This run uses the IHP SG13G2 PDK with a modified .lib file. The gates' delay, capacitance and power values were changed, so the results differ from those of the original IHP SG13G2. The other PDK files (.lef, .gds, wire RC) are unchanged.

===== config.mk =====
export PLATFORM = ihp-sg13g2
export DESIGN_NAME = fifo_drain_fsm
export DESIGN_NICKNAME = d
export VERILOG_FILES = /design/src/rtl/fifo_drain_fsm.sv
export SDC_FILE = /design/constraint.sdc
export NUM_CORES = 1
export LEC_CHECK = 0
export ABC_CLOCK_PERIOD_IN_PS = 860
export BUFFER_PORTS_ARGS = -buffer_cell sg13g2_buf_1
export CAP_MARGIN = 15
export CELL_PAD_IN_SITES_DETAIL_PLACEMENT = 1
export CELL_PAD_IN_SITES_GLOBAL_PLACEMENT = 2
export CORE_MARGIN = 20
export CORE_UTILIZATION = 36
export CTS_BUF_LIST = sg13g2_buf_4
export CTS_CLUSTER_SIZE = 7
export DETAILED_ROUTE_END_ITERATION = 10
export GPL_ROUTABILITY_DRIVEN = 0
export LIB_FILES = /design/modified/sg13g2_stdcell_typ_1p20V_25C.lib
export PLACE_DENSITY = 0.9
export SKIP_CTS_REPAIR_TIMING = 1
export SKIP_LAST_GASP = 1
export SLEW_MARGIN = 20
export SYNTH_ARGS = -nofsm -noshare
export SYNTH_HDL_FRONTEND = slang
export SYNTH_SLANG_ARGS = --single-unit

===== constraint.sdc =====
create_clock -name clk -period 0.86 [get_ports clk]
set_input_delay 0.043 -clock clk [delete_from_list [all_inputs] [get_ports clk]]
set_output_delay 0.043 -clock clk [all_outputs]
set_load 0.005 [all_outputs]

===== src/rtl/fifo_drain_fsm.sv =====
`default_nettype none
// ============================================================================
// Module   : fifo_drain_fsm
// Summary  : Drains N+1 entries from a filled FIFO. Each entry is popped,
//            captured, and presented on a valid/ack handshake. A single-cycle
//            done pulse follows acceptance of the last entry.
// Options  : Define FIFO_DRAIN_SUM_EN to add the sum_out accumulator port.
// Revision : 1.0 - initial release
// ============================================================================
module fifo_drain_fsm #(
    parameter int DATA_W = 8,
    parameter int N_W    = 4
) (
    input  logic              clk,
    input  logic              rst,
    input  logic              start,
    input  logic [N_W-1:0]    N,
    input  logic              fifo_ready,
    input  logic [DATA_W-1:0] rd_data,
    output logic              pop,
    output logic [DATA_W-1:0] out_data,
    output logic              out_valid,
    input  logic              out_ack,
    output logic              out_last,
    output logic              busy,
    output logic              done
`ifdef FIFO_DRAIN_SUM_EN
    ,
    output logic [DATA_W+N_W-1:0] sum_out
`endif
);

    localparam logic [2:0] S_IDLE      = 3'd0;
    localparam logic [2:0] S_WAIT_FULL = 3'd1;
    localparam logic [2:0] S_FETCH     = 3'd2;
    localparam logic [2:0] S_HOLD      = 3'd3;
    localparam logic [2:0] S_DONE      = 3'd4;

    logic [2:0]     state;
    logic [2:0]     next_state;
    logic [N_W-1:0] n_q;
    logic [N_W-1:0] idx;
    logic           at_last;

    // idx is compared before it is incremented, so N = 2^N_W-1 never overflows
    assign at_last = (idx == n_q);

    // State register with asynchronous active-low reset
    always_ff @(posedge clk or negedge rst) begin
        if (!rst) begin
            state <= S_IDLE;
        end else begin
            state <= next_state;
        end
    end

    // Next-state decode
    always_comb begin
        next_state = state;
        case (state)
            S_IDLE:      if (start)      next_state = S_WAIT_FULL;
            S_WAIT_FULL: if (fifo_ready) next_state = S_FETCH;
            S_FETCH:                     next_state = S_HOLD;
            S_HOLD: begin
                if (out_ack) begin
                    next_state = at_last ? S_DONE : S_FETCH;
                end
            end
            S_DONE:                      next_state = S_IDLE;
            default:                     next_state = S_IDLE;
        endcase
    end

    // Handshake and status outputs decoded from state only
    always_comb begin
        pop       = (state == S_FETCH);
        out_valid = (state == S_HOLD);
        busy      = (state != S_IDLE);
        done      = (state == S_DONE);
    end

    // Datapath: latch N on accepted start, capture entry in FETCH, step idx on ack
    always_ff @(posedge clk or negedge rst) begin
        if (!rst) begin
            n_q      <= '0;
            idx      <= '0;
            out_data <= '0;
            out_last <= 1'b0;
        end else begin
            case (state)
                S_IDLE: begin
                    if (start) begin
                        n_q <= N;
                        idx <= '0;
                    end
                end
                S_FETCH: begin
                    out_data <= rd_data;
                    out_last <= at_last;
                end
                S_HOLD: begin
                    if (out_ack && !at_last) begin
                        idx <= idx + 1'b1;
                    end
                end
                default: begin
                end
            endcase
        end
    end

`ifdef FIFO_DRAIN_SUM_EN
    // Running unsigned sum of accepted entries; cleared on accepted start
    always_ff @(posedge clk or negedge rst) begin
        if (!rst) begin
            sum_out <= '0;
        end else if (state == S_IDLE && start) begin
            sum_out <= '0;
        end else if (state == S_HOLD && out_ack) begin
            sum_out <= sum_out + {{N_W{1'b0}}, out_data};
        end
    end
`endif

endmodule
`default_nettype wire


===== ihp-sg13g2_excerpts/config.mk =====
# From ihp-sg13g2/config.mk (excerpt)
# The design's config.mk overrides what is set with ?=.
export DONT_USE_CELLS += \
sg13g2_lgcp_1 \
sg13g2_sighold \
sg13g2_slgcp_1 \
sg13g2_dfrbp_2
export MIN_ROUTING_LAYER    ?= Metal2
export MAX_ROUTING_LAYER    ?= Metal5

===== ihp-sg13g2_excerpts/tech.lef =====
# From ihp-sg13g2/lef/sg13g2_tech.lef (excerpt)
LAYER Metal2
  TYPE ROUTING ;
  DIRECTION VERTICAL ;
  PITCH 0.48 ;
  WIDTH 0.20 ;
END Metal2
LAYER Metal3
  TYPE ROUTING ;
  DIRECTION HORIZONTAL ;
  PITCH 0.42 ;
  WIDTH 0.20 ;
END Metal3
LAYER Metal4
  TYPE ROUTING ;
  DIRECTION VERTICAL ;
  PITCH 0.48 ;
  WIDTH 0.20 ;
END Metal4
LAYER Metal5
  TYPE ROUTING ;
  DIRECTION HORIZONTAL ;
  PITCH 0.42 ;
  WIDTH 0.20 ;
END Metal5
# From ihp-sg13g2/lef/sg13g2_stdcell.lef (excerpt)
SITE CoreSite
  CLASS CORE ;
  SIZE 0.48 BY 3.78 ;
END CoreSite

===== ihp-sg13g2_excerpts/setRC.tcl =====
# From ihp-sg13g2/setRC.tcl (excerpt)
# kohm/um and pF/um, for estimates until the routed wires are extracted.
set_layer_rc -layer Metal2 -resistance 2.53519E-03 -capacitance 1.69121E-04
set_layer_rc -layer Metal3 -resistance 1.54329E-03 -capacitance 1.82832E-04
set_layer_rc -layer Metal4 -resistance 6.31424E-04 -capacitance 1.66454E-04
set_layer_rc -layer Metal5 -resistance 6.84051E-04 -capacitance 8.57431E-05
set_wire_rc -signal -resistance 2.07259E-03 -capacitance 1.73072E-04
set_wire_rc -clock -resistance 2.48603E-03 -capacitance 1.44812E-04

===== ihp-sg13g2_excerpts/modified/cells.lib =====
/* modified .lib (not the original values) */
/* Excerpt of the modified library that the flow read. It holds, for a selection of cell families,
   the type with the most instances after synthesis. It also covers part of the worst setup path
   after layout. Delay tables are given for some arcs of that path, cut to the rows and columns near
   its slews and loads. Of an arc's conditions, only those that set its delay on the path are kept.
   The other tables are samples, cut to their first index points. Other cells, attributes and tables
   are omitted. */
/* /design/modified/sg13g2_stdcell_typ_1p20V_25C.lib (modified) */
library (sg13g2_stdcell_typ_1p20V_25C) {
  delay_model : table_lookup;
  capacitive_load_unit (1,pf);
  leakage_power_unit : "1pW";
  time_unit : "1ns";
  voltage_unit : "1V";
  nom_voltage : 1.2;
  power_lut_template (POWER_7x7ds1) {
    variable_1 : input_transition_time;
    variable_2 : total_output_net_capacitance;
  }
  lu_table_template (TIMING_DELAY_7x7ds1) {
    variable_1 : input_net_transition;
    variable_2 : total_output_net_capacitance;
  }
  power_lut_template (passive_POWER_7x1ds1) {
    variable_1 : input_transition_time;
  }
  cell (sg13g2_a21oi_1) {
    area : 9.072;
    cell_leakage_power : 162.557;
    pin (Y) {
      direction : "output";
      function : "!((A1*A2)+B1)";
      max_capacitance : 0.3;
      timing () {
        related_pin : "A1";
        timing_sense : negative_unate;
        timing_type : combinational;
        cell_rise (TIMING_DELAY_7x7ds1) {
          index_1 ("0.0186, 0.0966, 0.174");
          index_2 ("0.001, 0.0234, 0.039");
          values ( \
            "0.0267388, 0.101861, 0.15318", \
            "0.0414092, 0.120362, 0.171923", \
            "0.0494399, 0.135918, 0.188134" \
          );
        }
      }
    }
    pin (A1) {
      direction : "input";
      capacitance : 0.00271253;
      rise_capacitance : 0.00268733;
      fall_capacitance : 0.00273773;
    }
    pin (A2) {
      direction : "input";
      capacitance : 0.00274454;
      rise_capacitance : 0.00278624;
      fall_capacitance : 0.00270284;
    }
    pin (B1) {
      direction : "input";
      capacitance : 0.00259046;
      rise_capacitance : 0.00265392;
      fall_capacitance : 0.00252701;
    }
  }
  cell (sg13g2_and2_1) {
    area : 9.072;
    cell_leakage_power : 239.441;
    pin (X) {
      direction : "output";
      function : "(A*B)";
      max_capacitance : 0.3;
      timing () {
        related_pin : "A";
        timing_sense : positive_unate;
        timing_type : combinational;
        cell_rise (TIMING_DELAY_7x7ds1) {
          index_1 ("0.0186, 0.0966, 0.174");
          index_2 ("0.001, 0.0234");
          values ( \
            "0.0609937, 0.124275", \
            "0.0906082, 0.154785", \
            "0.110042, 0.174979" \
          );
        }
      }
    }
    pin (A) {
      direction : "input";
      capacitance : 0.00236458;
      rise_capacitance : 0.00236626;
      fall_capacitance : 0.00236289;
    }
    pin (B) {
      direction : "input";
      capacitance : 0.00235859;
      rise_capacitance : 0.00240823;
      fall_capacitance : 0.00230895;
    }
  }
  cell (sg13g2_buf_1) {
    area : 7.2576;
    cell_leakage_power : 142.309;
    pin (X) {
      direction : "output";
      function : "A";
      max_capacitance : 0.3;
      timing () {
        related_pin : "A";
        timing_sense : positive_unate;
        timing_type : combinational;
        cell_rise (TIMING_DELAY_7x7ds1) {
          index_1 ("0.0186, 0.0966");
          index_2 ("0.001, 0.0234");
          values ( \
            "0.0332996, 0.0772611", \
            "0.0555928, 0.0999828" \
          );
        }
      }
    }
    pin (A) {
      direction : "input";
      capacitance : 0.00217285;
      rise_capacitance : 0.00220102;
      fall_capacitance : 0.00214469;
    }
  }
  cell (sg13g2_dfrbpq_1) {
    area : 48.9888;
    cell_leakage_power : 1240.55;
    pin (Q) {
      direction : "output";
      function : "IQ";
      max_capacitance : 0.3;
      timing () {
        related_pin : "CLK";
        timing_sense : non_unate;
        timing_type : rising_edge;
        cell_rise (TIMING_DELAY_7x7ds1) {
          index_1 ("0.0186, 0.0966");
          index_2 ("0.001, 0.0234");
          values ( \
            "0.115671, 0.163951", \
            "0.143473, 0.192179" \
          );
        }
      }
    }
    pin (CLK) {
      direction : "input";
      capacitance : 0.00293586;
      rise_capacitance : 0.00314751;
      fall_capacitance : 0.00268893;
      internal_power () {
        rise_power (passive_POWER_7x1ds1) {
          index_1 ("0.0186, 0.0966");
          values ( \
            "0.00784323, 0.00756895" \
          );
        }
      }
    }
    pin (D) {
      direction : "input";
      capacitance : 0.0015048;
      rise_capacitance : 0.0014941;
      fall_capacitance : 0.0015155;
    }
    pin (RESET_B) {
      direction : "input";
      capacitance : 0.00539186;
      rise_capacitance : 0.00540239;
      fall_capacitance : 0.00538308;
    }
    ff (IQ,IQN) {
      clear : "RESET_B'";
      clocked_on : "CLK";
      next_state : "D";
    }
  }
  cell (sg13g2_inv_1) {
    area : 5.4432;
    cell_leakage_power : 150.578;
    pin (Y) {
      direction : "output";
      function : "!(A)";
      max_capacitance : 0.3;
      timing () {
        related_pin : "A";
        timing_sense : negative_unate;
        timing_type : combinational;
        cell_rise (TIMING_DELAY_7x7ds1) {
          index_1 ("0.0186, 0.0966, 0.174");
          index_2 ("0.001, 0.0234, 0.039");
          values ( \
            "0.0115162, 0.0475423, 0.0717567", \
            "0.0223067, 0.0713322, 0.0965115", \
            "0.0276972, 0.0901768, 0.118293" \
          );
        }
      }
    }
    pin (A) {
      direction : "input";
      capacitance : 0.0030395;
      rise_capacitance : 0.00309435;
      fall_capacitance : 0.00298465;
    }
  }
  cell (sg13g2_mux2_1) {
    area : 18.144;
    cell_leakage_power : 342.411;
    pin (X) {
      direction : "output";
      function : "(!S*A0)+(S*A1)";
      max_capacitance : 0.3;
      timing () {
        related_pin : "S";
        timing_sense : negative_unate;
        timing_type : combinational;
        when : "(A0 * !A1)";
        cell_fall (TIMING_DELAY_7x7ds1) {
          index_1 ("0.0186, 0.0966");
          index_2 ("0.001, 0.0234, 0.039");
          values ( \
            "0.0748478, 0.110529, 0.130038", \
            "0.0928757, 0.128518, 0.148093" \
          );
        }
      }
      internal_power () {
        related_pin : "S";
        rise_power (POWER_7x7ds1) {
          index_1 ("0.0186, 0.0966");
          index_2 ("0.001, 0.0234, 0.039");
          values ( \
            "0.00717065, 0.00747132, 0.00749305", \
            "0.00709849, 0.00738392, 0.00743005" \
          );
        }
      }
    }
    pin (A0) {
      direction : "input";
      capacitance : 0.00233566;
      rise_capacitance : 0.00237133;
      fall_capacitance : 0.00229999;
    }
    pin (A1) {
      direction : "input";
      capacitance : 0.00242307;
      rise_capacitance : 0.0024586;
      fall_capacitance : 0.00238755;
    }
    pin (S) {
      direction : "input";
      capacitance : 0.00424226;
      rise_capacitance : 0.00428114;
      fall_capacitance : 0.00420339;
    }
  }
  cell (sg13g2_nand4_1) {
    area : 10.8864;
    cell_leakage_power : 184.975;
    pin (Y) {
      direction : "output";
      function : "!(A*B*C*D)";
      max_capacitance : 0.3;
      timing () {
        related_pin : "B";
        timing_sense : negative_unate;
        timing_type : combinational;
        cell_rise (TIMING_DELAY_7x7ds1) {
          index_1 ("0.0966, 0.174, 0.3294");
          index_2 ("0.001, 0.0234");
          values ( \
            "0.0616836, 0.142317", \
            "0.0780978, 0.17868", \
            "0.0991203, 0.235559" \
          );
        }
      }
      timing () {
        related_pin : "D";
        timing_sense : negative_unate;
        timing_type : combinational;
        cell_fall (TIMING_DELAY_7x7ds1) {
          index_1 ("0.0966, 0.174");
          index_2 ("0.001, 0.0234, 0.039");
          values ( \
            "0.112058, 0.298685, 0.425282", \
            "0.130295, 0.322839, 0.449991" \
          );
        }
      }
      internal_power () {
        related_pin : "D";
        rise_power (POWER_7x7ds1) {
          index_1 ("0.0186, 0.0966, 0.174");
          index_2 ("0.001, 0.0234");
          values ( \
            "0.00197785, 0.00194608", \
            "0.0018065, 0.00187558", \
            "0.00182568, 0.00182841" \
          );
        }
      }
    }
    pin (A) {
      direction : "input";
      capacitance : 0.0027849;
      rise_capacitance : 0.0028154;
      fall_capacitance : 0.00275439;
    }
    pin (B) {
      direction : "input";
      capacitance : 0.00292003;
      rise_capacitance : 0.00301377;
      fall_capacitance : 0.00282628;
    }
    pin (C) {
      direction : "input";
      capacitance : 0.0029382;
      rise_capacitance : 0.00304427;
      fall_capacitance : 0.00283213;
    }
    pin (D) {
      direction : "input";
      capacitance : 0.00290936;
      rise_capacitance : 0.00302763;
      fall_capacitance : 0.0027911;
    }
  }
  cell (sg13g2_nor3_1) {
    area : 9.072;
    cell_leakage_power : 136.921;
    pin (Y) {
      direction : "output";
      function : "!(A+B+C)";
      max_capacitance : 0.3;
      timing () {
        related_pin : "A";
        timing_sense : negative_unate;
        timing_type : combinational;
        cell_rise (TIMING_DELAY_7x7ds1) {
          index_1 ("0.0186, 0.0966, 0.174");
          index_2 ("0.001, 0.0234");
          values ( \
            "0.0660193, 0.237018", \
            "0.0880124, 0.260566", \
            "0.101369, 0.279227" \
          );
        }
      }
    }
    pin (A) {
      direction : "input";
      capacitance : 0.00261955;
      rise_capacitance : 0.00258401;
      fall_capacitance : 0.00265508;
    }
    pin (B) {
      direction : "input";
      capacitance : 0.00262937;
      rise_capacitance : 0.00262101;
      fall_capacitance : 0.00263774;
    }
    pin (C) {
      direction : "input";
      capacitance : 0.00252192;
      rise_capacitance : 0.00258928;
      fall_capacitance : 0.00245457;
    }
  }
  cell (sg13g2_or2_1) {
    area : 9.072;
    cell_leakage_power : 232.088;
    pin (X) {
      direction : "output";
      function : "(A+B)";
      max_capacitance : 0.3;
      timing () {
        related_pin : "A";
        timing_sense : positive_unate;
        timing_type : combinational;
        cell_rise (TIMING_DELAY_7x7ds1) {
          index_1 ("0.0186, 0.0966");
          index_2 ("0.001, 0.0234, 0.039");
          values ( \
            "0.0445297, 0.0966494, 0.130961", \
            "0.073889, 0.126422, 0.160776" \
          );
        }
      }
    }
    pin (A) {
      direction : "input";
      capacitance : 0.00274031;
      rise_capacitance : 0.00272982;
      fall_capacitance : 0.00275079;
    }
    pin (B) {
      direction : "input";
      capacitance : 0.0025498;
      rise_capacitance : 0.00260735;
      fall_capacitance : 0.00249225;
    }
  }
  cell (sg13g2_xnor2_1) {
    area : 14.5152;
    cell_leakage_power : 247.354;
    pin (Y) {
      direction : "output";
      function : "!(A^B)";
      max_capacitance : 0.3;
      timing () {
        related_pin : "A";
        timing_sense : non_unate;
        timing_type : combinational;
        cell_rise (TIMING_DELAY_7x7ds1) {
          index_1 ("0.0186, 0.0966");
          index_2 ("0.001, 0.0234, 0.039");
          values ( \
            "0.0511323, 0.17523, 0.259766", \
            "0.0770215, 0.205468, 0.290346" \
          );
        }
      }
    }
    pin (A) {
      direction : "input";
      capacitance : 0.00483474;
      rise_capacitance : 0.00486328;
      fall_capacitance : 0.0048062;
    }
    pin (B) {
      direction : "input";
      capacitance : 0.00437595;
      rise_capacitance : 0.00439426;
      fall_capacitance : 0.00435763;
    }
  }
}

(results with the modified .lib)
# --- The excerpt's cells in the synthesized netlist ---
synth_cells_by_type:
  columns: ["lib_cell", "count", "area_um2"]
  rows:
  - ["dfrbpq_1", 20, 979.8]
  - ["mux2_1", 16, 290.3]
  - ["inv_1", 7, 38.1]
  - ["nand4_1", 5, 54.4]
  - ["and2_1", 4, 36.3]
  - ["nor3_1", 4, 36.3]
  - ["xnor2_1", 3, 43.5]
  - ["a21oi_1", 3, 27.2]
  - ["buf_1", 2, 14.5]
  - ["or2_1", 1, 9.1]
  - ["types not in the excerpt (11)", 18, 206.8]
  - ["total", 83, 1736.4]

# --- Worst setup path after layout, arc by arc ---
# Extracted parasitics: loads include the wires, and delays are computed at the effective capacitance, not at the whole load.
layout_path_start:
  path_type: "register -> register"
  launch_clk_at_ns: 0.1218
layout_path_arcs:
  columns: ["lib_cell", "arc", "edges", "input_wire_delay_ns", "in_slew_ns", "fanout", "load_pF", "arc_delay_ns", "t_out_ns"]
  rows:
  - ["dfrbpq_1", "CLK->Q", "rise->rise", 0.0000, 0.0284, 4, 0.0210, 0.1620, 0.2838]
  - ["xnor2_1", "A->Y", "rise->rise", 0.0004, 0.0684, 3, 0.0111, 0.1246, 0.4089]
  - ["nand4_1", "D->Y", "rise->fall", 0.0001, 0.1117, 3, 0.0131, 0.2167, 0.6257]
  - ["nand4_1", "B->Y", "fall->rise", 0.0001, 0.1823, 1, 0.0052, 0.0984, 0.7242]
  - ["mux2_1", "S->X", "rise->fall", 0.0000, 0.0722, 1, 0.0025, 0.0896, 0.8138]
layout_path_end:
  arrival_ns: 0.8138
  required_time_ns: 0.8994
  path_slack_ns: 0.0856

(results with the modified .lib)
==> impl_metrics.yaml <==
timing:
  slew_violations: 0
  relSlewSlack_pct: 92.7
  rsz0062_at_grt: "no"
  skew_ns: 0.00304
  tns_ns: 0
  fmax_ghz: 1.29
  timing.hold.ws_ns: 0.0309
  tightest_slew_ns: 0.182
  period_needed_ns: 0.774
  post-route-period-util_pct: 90.1
  hold_violations: 0
  fanout_violations: 0
  setup_viol: 0
logic_synthesis:
  yosys-top-cells-area: "dfrbpq_1 56%, mux2_1 17%, nand4_1 3.1%, xnor2_1 2.5%, inv_1 2.2%"
  netlist_area_um2: 1740
  yosys-top-cells-count: "20 x dfrbpq_1, 16 x mux2_1, 7 x inv_1"
  synth.largest_area_cell: "dfrbpq_1"
  synth_xor_area_share_pct: 3.34
  netlist_instances: 83
  yosysMostFrequentCell: "dfrbpq_1"
  synth_comb_area_leader: "simple AND/OR/NAND/NOR gates"
  ys_types: 21
  yosysSeqAreaShare_pct: 56.4
  ys_ff_latch: 20
  synthMuxAreaShare_pct: 16.7
  ys.flop_type: "dfrbpq_1"
  synth_compound_area_share_pct: 1.57
  syn-num-nets: 100
  ys_warn_count: 1
  avgSynthCellArea_um2: 20.9
  synth-simple-area-share_pct: 17.6
  yosysTopAreaCellShare_pct: 56.4
clocking:
  clkSlewWorstSetupHoldPaths_ns: 0.03
  clkLatencyLatePin_ns: 0.12
  cts_max_level: 2
  cts-buffers-inserted: 5
  cts_root_buf: "buf_4"
  ctsLongestPathBuffers: 2
  cts.sinks: 20
  cts_tree: "done"
cells_and_area:
  antenna_cells: 0
  layout-drive-gt1-share_pct: 6.72
  utilization_pct: 45.4
  areaGrowthSynthToFinish_pct: 16.2
  layout.cells.non_filler: 119
  nNetsFinal: 138
worst_hold_path:
  worstHoldPathCells: 2
  min_path_type: "in -> reg"
  holdPathEnd: "n_q[0]"
  min_from: "N[0]"
outcome:
  status: "complete, no violations"
setup_path:
  arrival_ns: 0.81
  cp-end-kind: "flip-flop"
  crit_buf_inv: 0
  cp_common_cell: "nand4_1"
  r2r-end: "idx[3]"
  cp.required_ns: 0.90
  r2r_start: "idx[2]"
  cp_top_family: "simple AND/OR/NAND/NOR gates"
  cpPeakStageDelay_ns: 0.22
  critPathLaunchType: "flip-flop"
  worstPathMaxFanout: 4
  ff2ff_path_depth: 4
  r2r_setup_slack_ns: 0.09
  slowest_stage: "nand4_1"
  crit_cells: 4
  timing.critical_path.cells: "xnor2_1 > nand4_1 > nand4_1 > mux2_1"
  crit_type: "reg -> reg"
placement:
  place.port_buffers: 29
  dp_cells: 114
  dp_hpwl_mm: 2.59
drt:
  drc: 0
  viasPerCell: 6.09
  drt_iter0_drc: 20
  wl_per_cell_um: 27.0
  metal2Wirelength_mm: 1.54
  firstDrtPassIters: 2
  ant_nets: 0
  routed-wl-metal3_mm: 1.67
  wl_metal4_um: 0
  finalWirelength_mm: 3.21
  num_vias: 725
grt:
  grt_pass1_vias: 779
  grt_pass1_wl_mm: 5.02
  grt_start_max_net_pins: 9
  antenna_found_initial: 0
  grt.total_usage_pct: 3.91
  overflow: 0
flow_run:
  drv_cap: 0
floorplanning:
  initial_core_util_pct: 39.1
  die_w_um: 109
  die_h_um: 109
  num_rows: 17
  num_tap_cells: 0
  core_area_um2: 4440
  io_pins: 30
  die_area_um2: 12000
pwr:
  p_int_uw: 1960
  combPwrFrac_pct: 32.6
  ir_worst_vdd_v: 0.00520
  p_per_area_nw_per_um2: 1380
  swShare_pct: 29.8
  p_sw_uw: 831
  p_clk_share_pct: 13.9
  p_leak_uw: 0.211
  pwr-share-seq_pct: 53.6
==> kinds of logic after synthesis <==
logic type | count (synthesis)
compound gates | 3
xor+xnor | 4
buf+inv | 10
flops | 20
simple gates | 30
mux | 16
==> worst max-delay path by stage <==
stage           start     end  slack [ns]
2_1_floorplan  idx[2]  idx[3]        0.19
3_5_place_dp   idx[2]  idx[1]        0.09
5_1_grt        idx[2]  idx[1]       0.002
4_1_cts        idx[2]  idx[1]        0.09
3_3_place_gp   idx[2]  idx[1]        0.11
6_report       idx[2]  idx[3]        0.09
==> metrics by stage <==
step / worst slack [ns] / power (µW) / cell area [µm²]
finish: 0.0856 / 2790 / 2020
global route: 0.00216 / 3000 / 2020
CTS: 0.0944 / 2830 / 2020
detailed placement: 0.0944 / 2430 / 1950
global placement: 0.112 / 2400 / 1950
floorplan: 0.194 / 2120 / 1740
==> placed cells by master, fill, tap and decap left out <==
cell       n
and3_1     2
mux2_1    16
a21oi_1    3
nand4_1    5
dfrbpq_1  20
nand2_2    1
nand2_1    1
nor3_2     1
nand3_1    3
nand3b_1   3
nand2b_1   2
buf_1     34
and2_1     4
or2_1      1
buf_4      5
nor3_1     4
xor2_1     1
nor2_1     2
nor2_2     1
xnor2_1    3
inv_1      7
==> state kept, by name, summed over array words and instances, names as in the netlist <==
signal    cells
out_data      8
n_q           4
state         3
idx           4
out_last      1
==> final cells by class <==
cell class	count	area [µm²]
Fill cell	303	2420
Sequential cell	20	980
Multi-Input combinational cell	53	680
Timing Repair Buffer	34	247
Clock buffer	5	72.6
Inverter	7	38.1
==> metal layers <==
| layer | global-route usage [%] | part of all wire [%] | up-vias |
|---|---|---|---|
| Metal5 | 0 | 0 | - |
| Metal4 | 0 | 0 | 0 |
| Metal3 | 7.03 | 52 | 0 |
| Metal2 | 8.82 | 48 | 347 |
| Metal1 | - | - | 378 |
==> power by group through the flow <==
stage | Combinational (µW) | Sequential [µW] | Clock, µW
2_1_floorplan | 652 | 1470 | 0
3_3_place_gp | 909 | 1490 | 0
3_5_place_dp | 925 | 1510 | 0
4_1_cts | 931 | 1500 | 398
5_1_grt | 1020 | 1540 | 434
6_report | 910 | 1500 | 388
No activity file was read; power rests on OpenSTA's default activity.
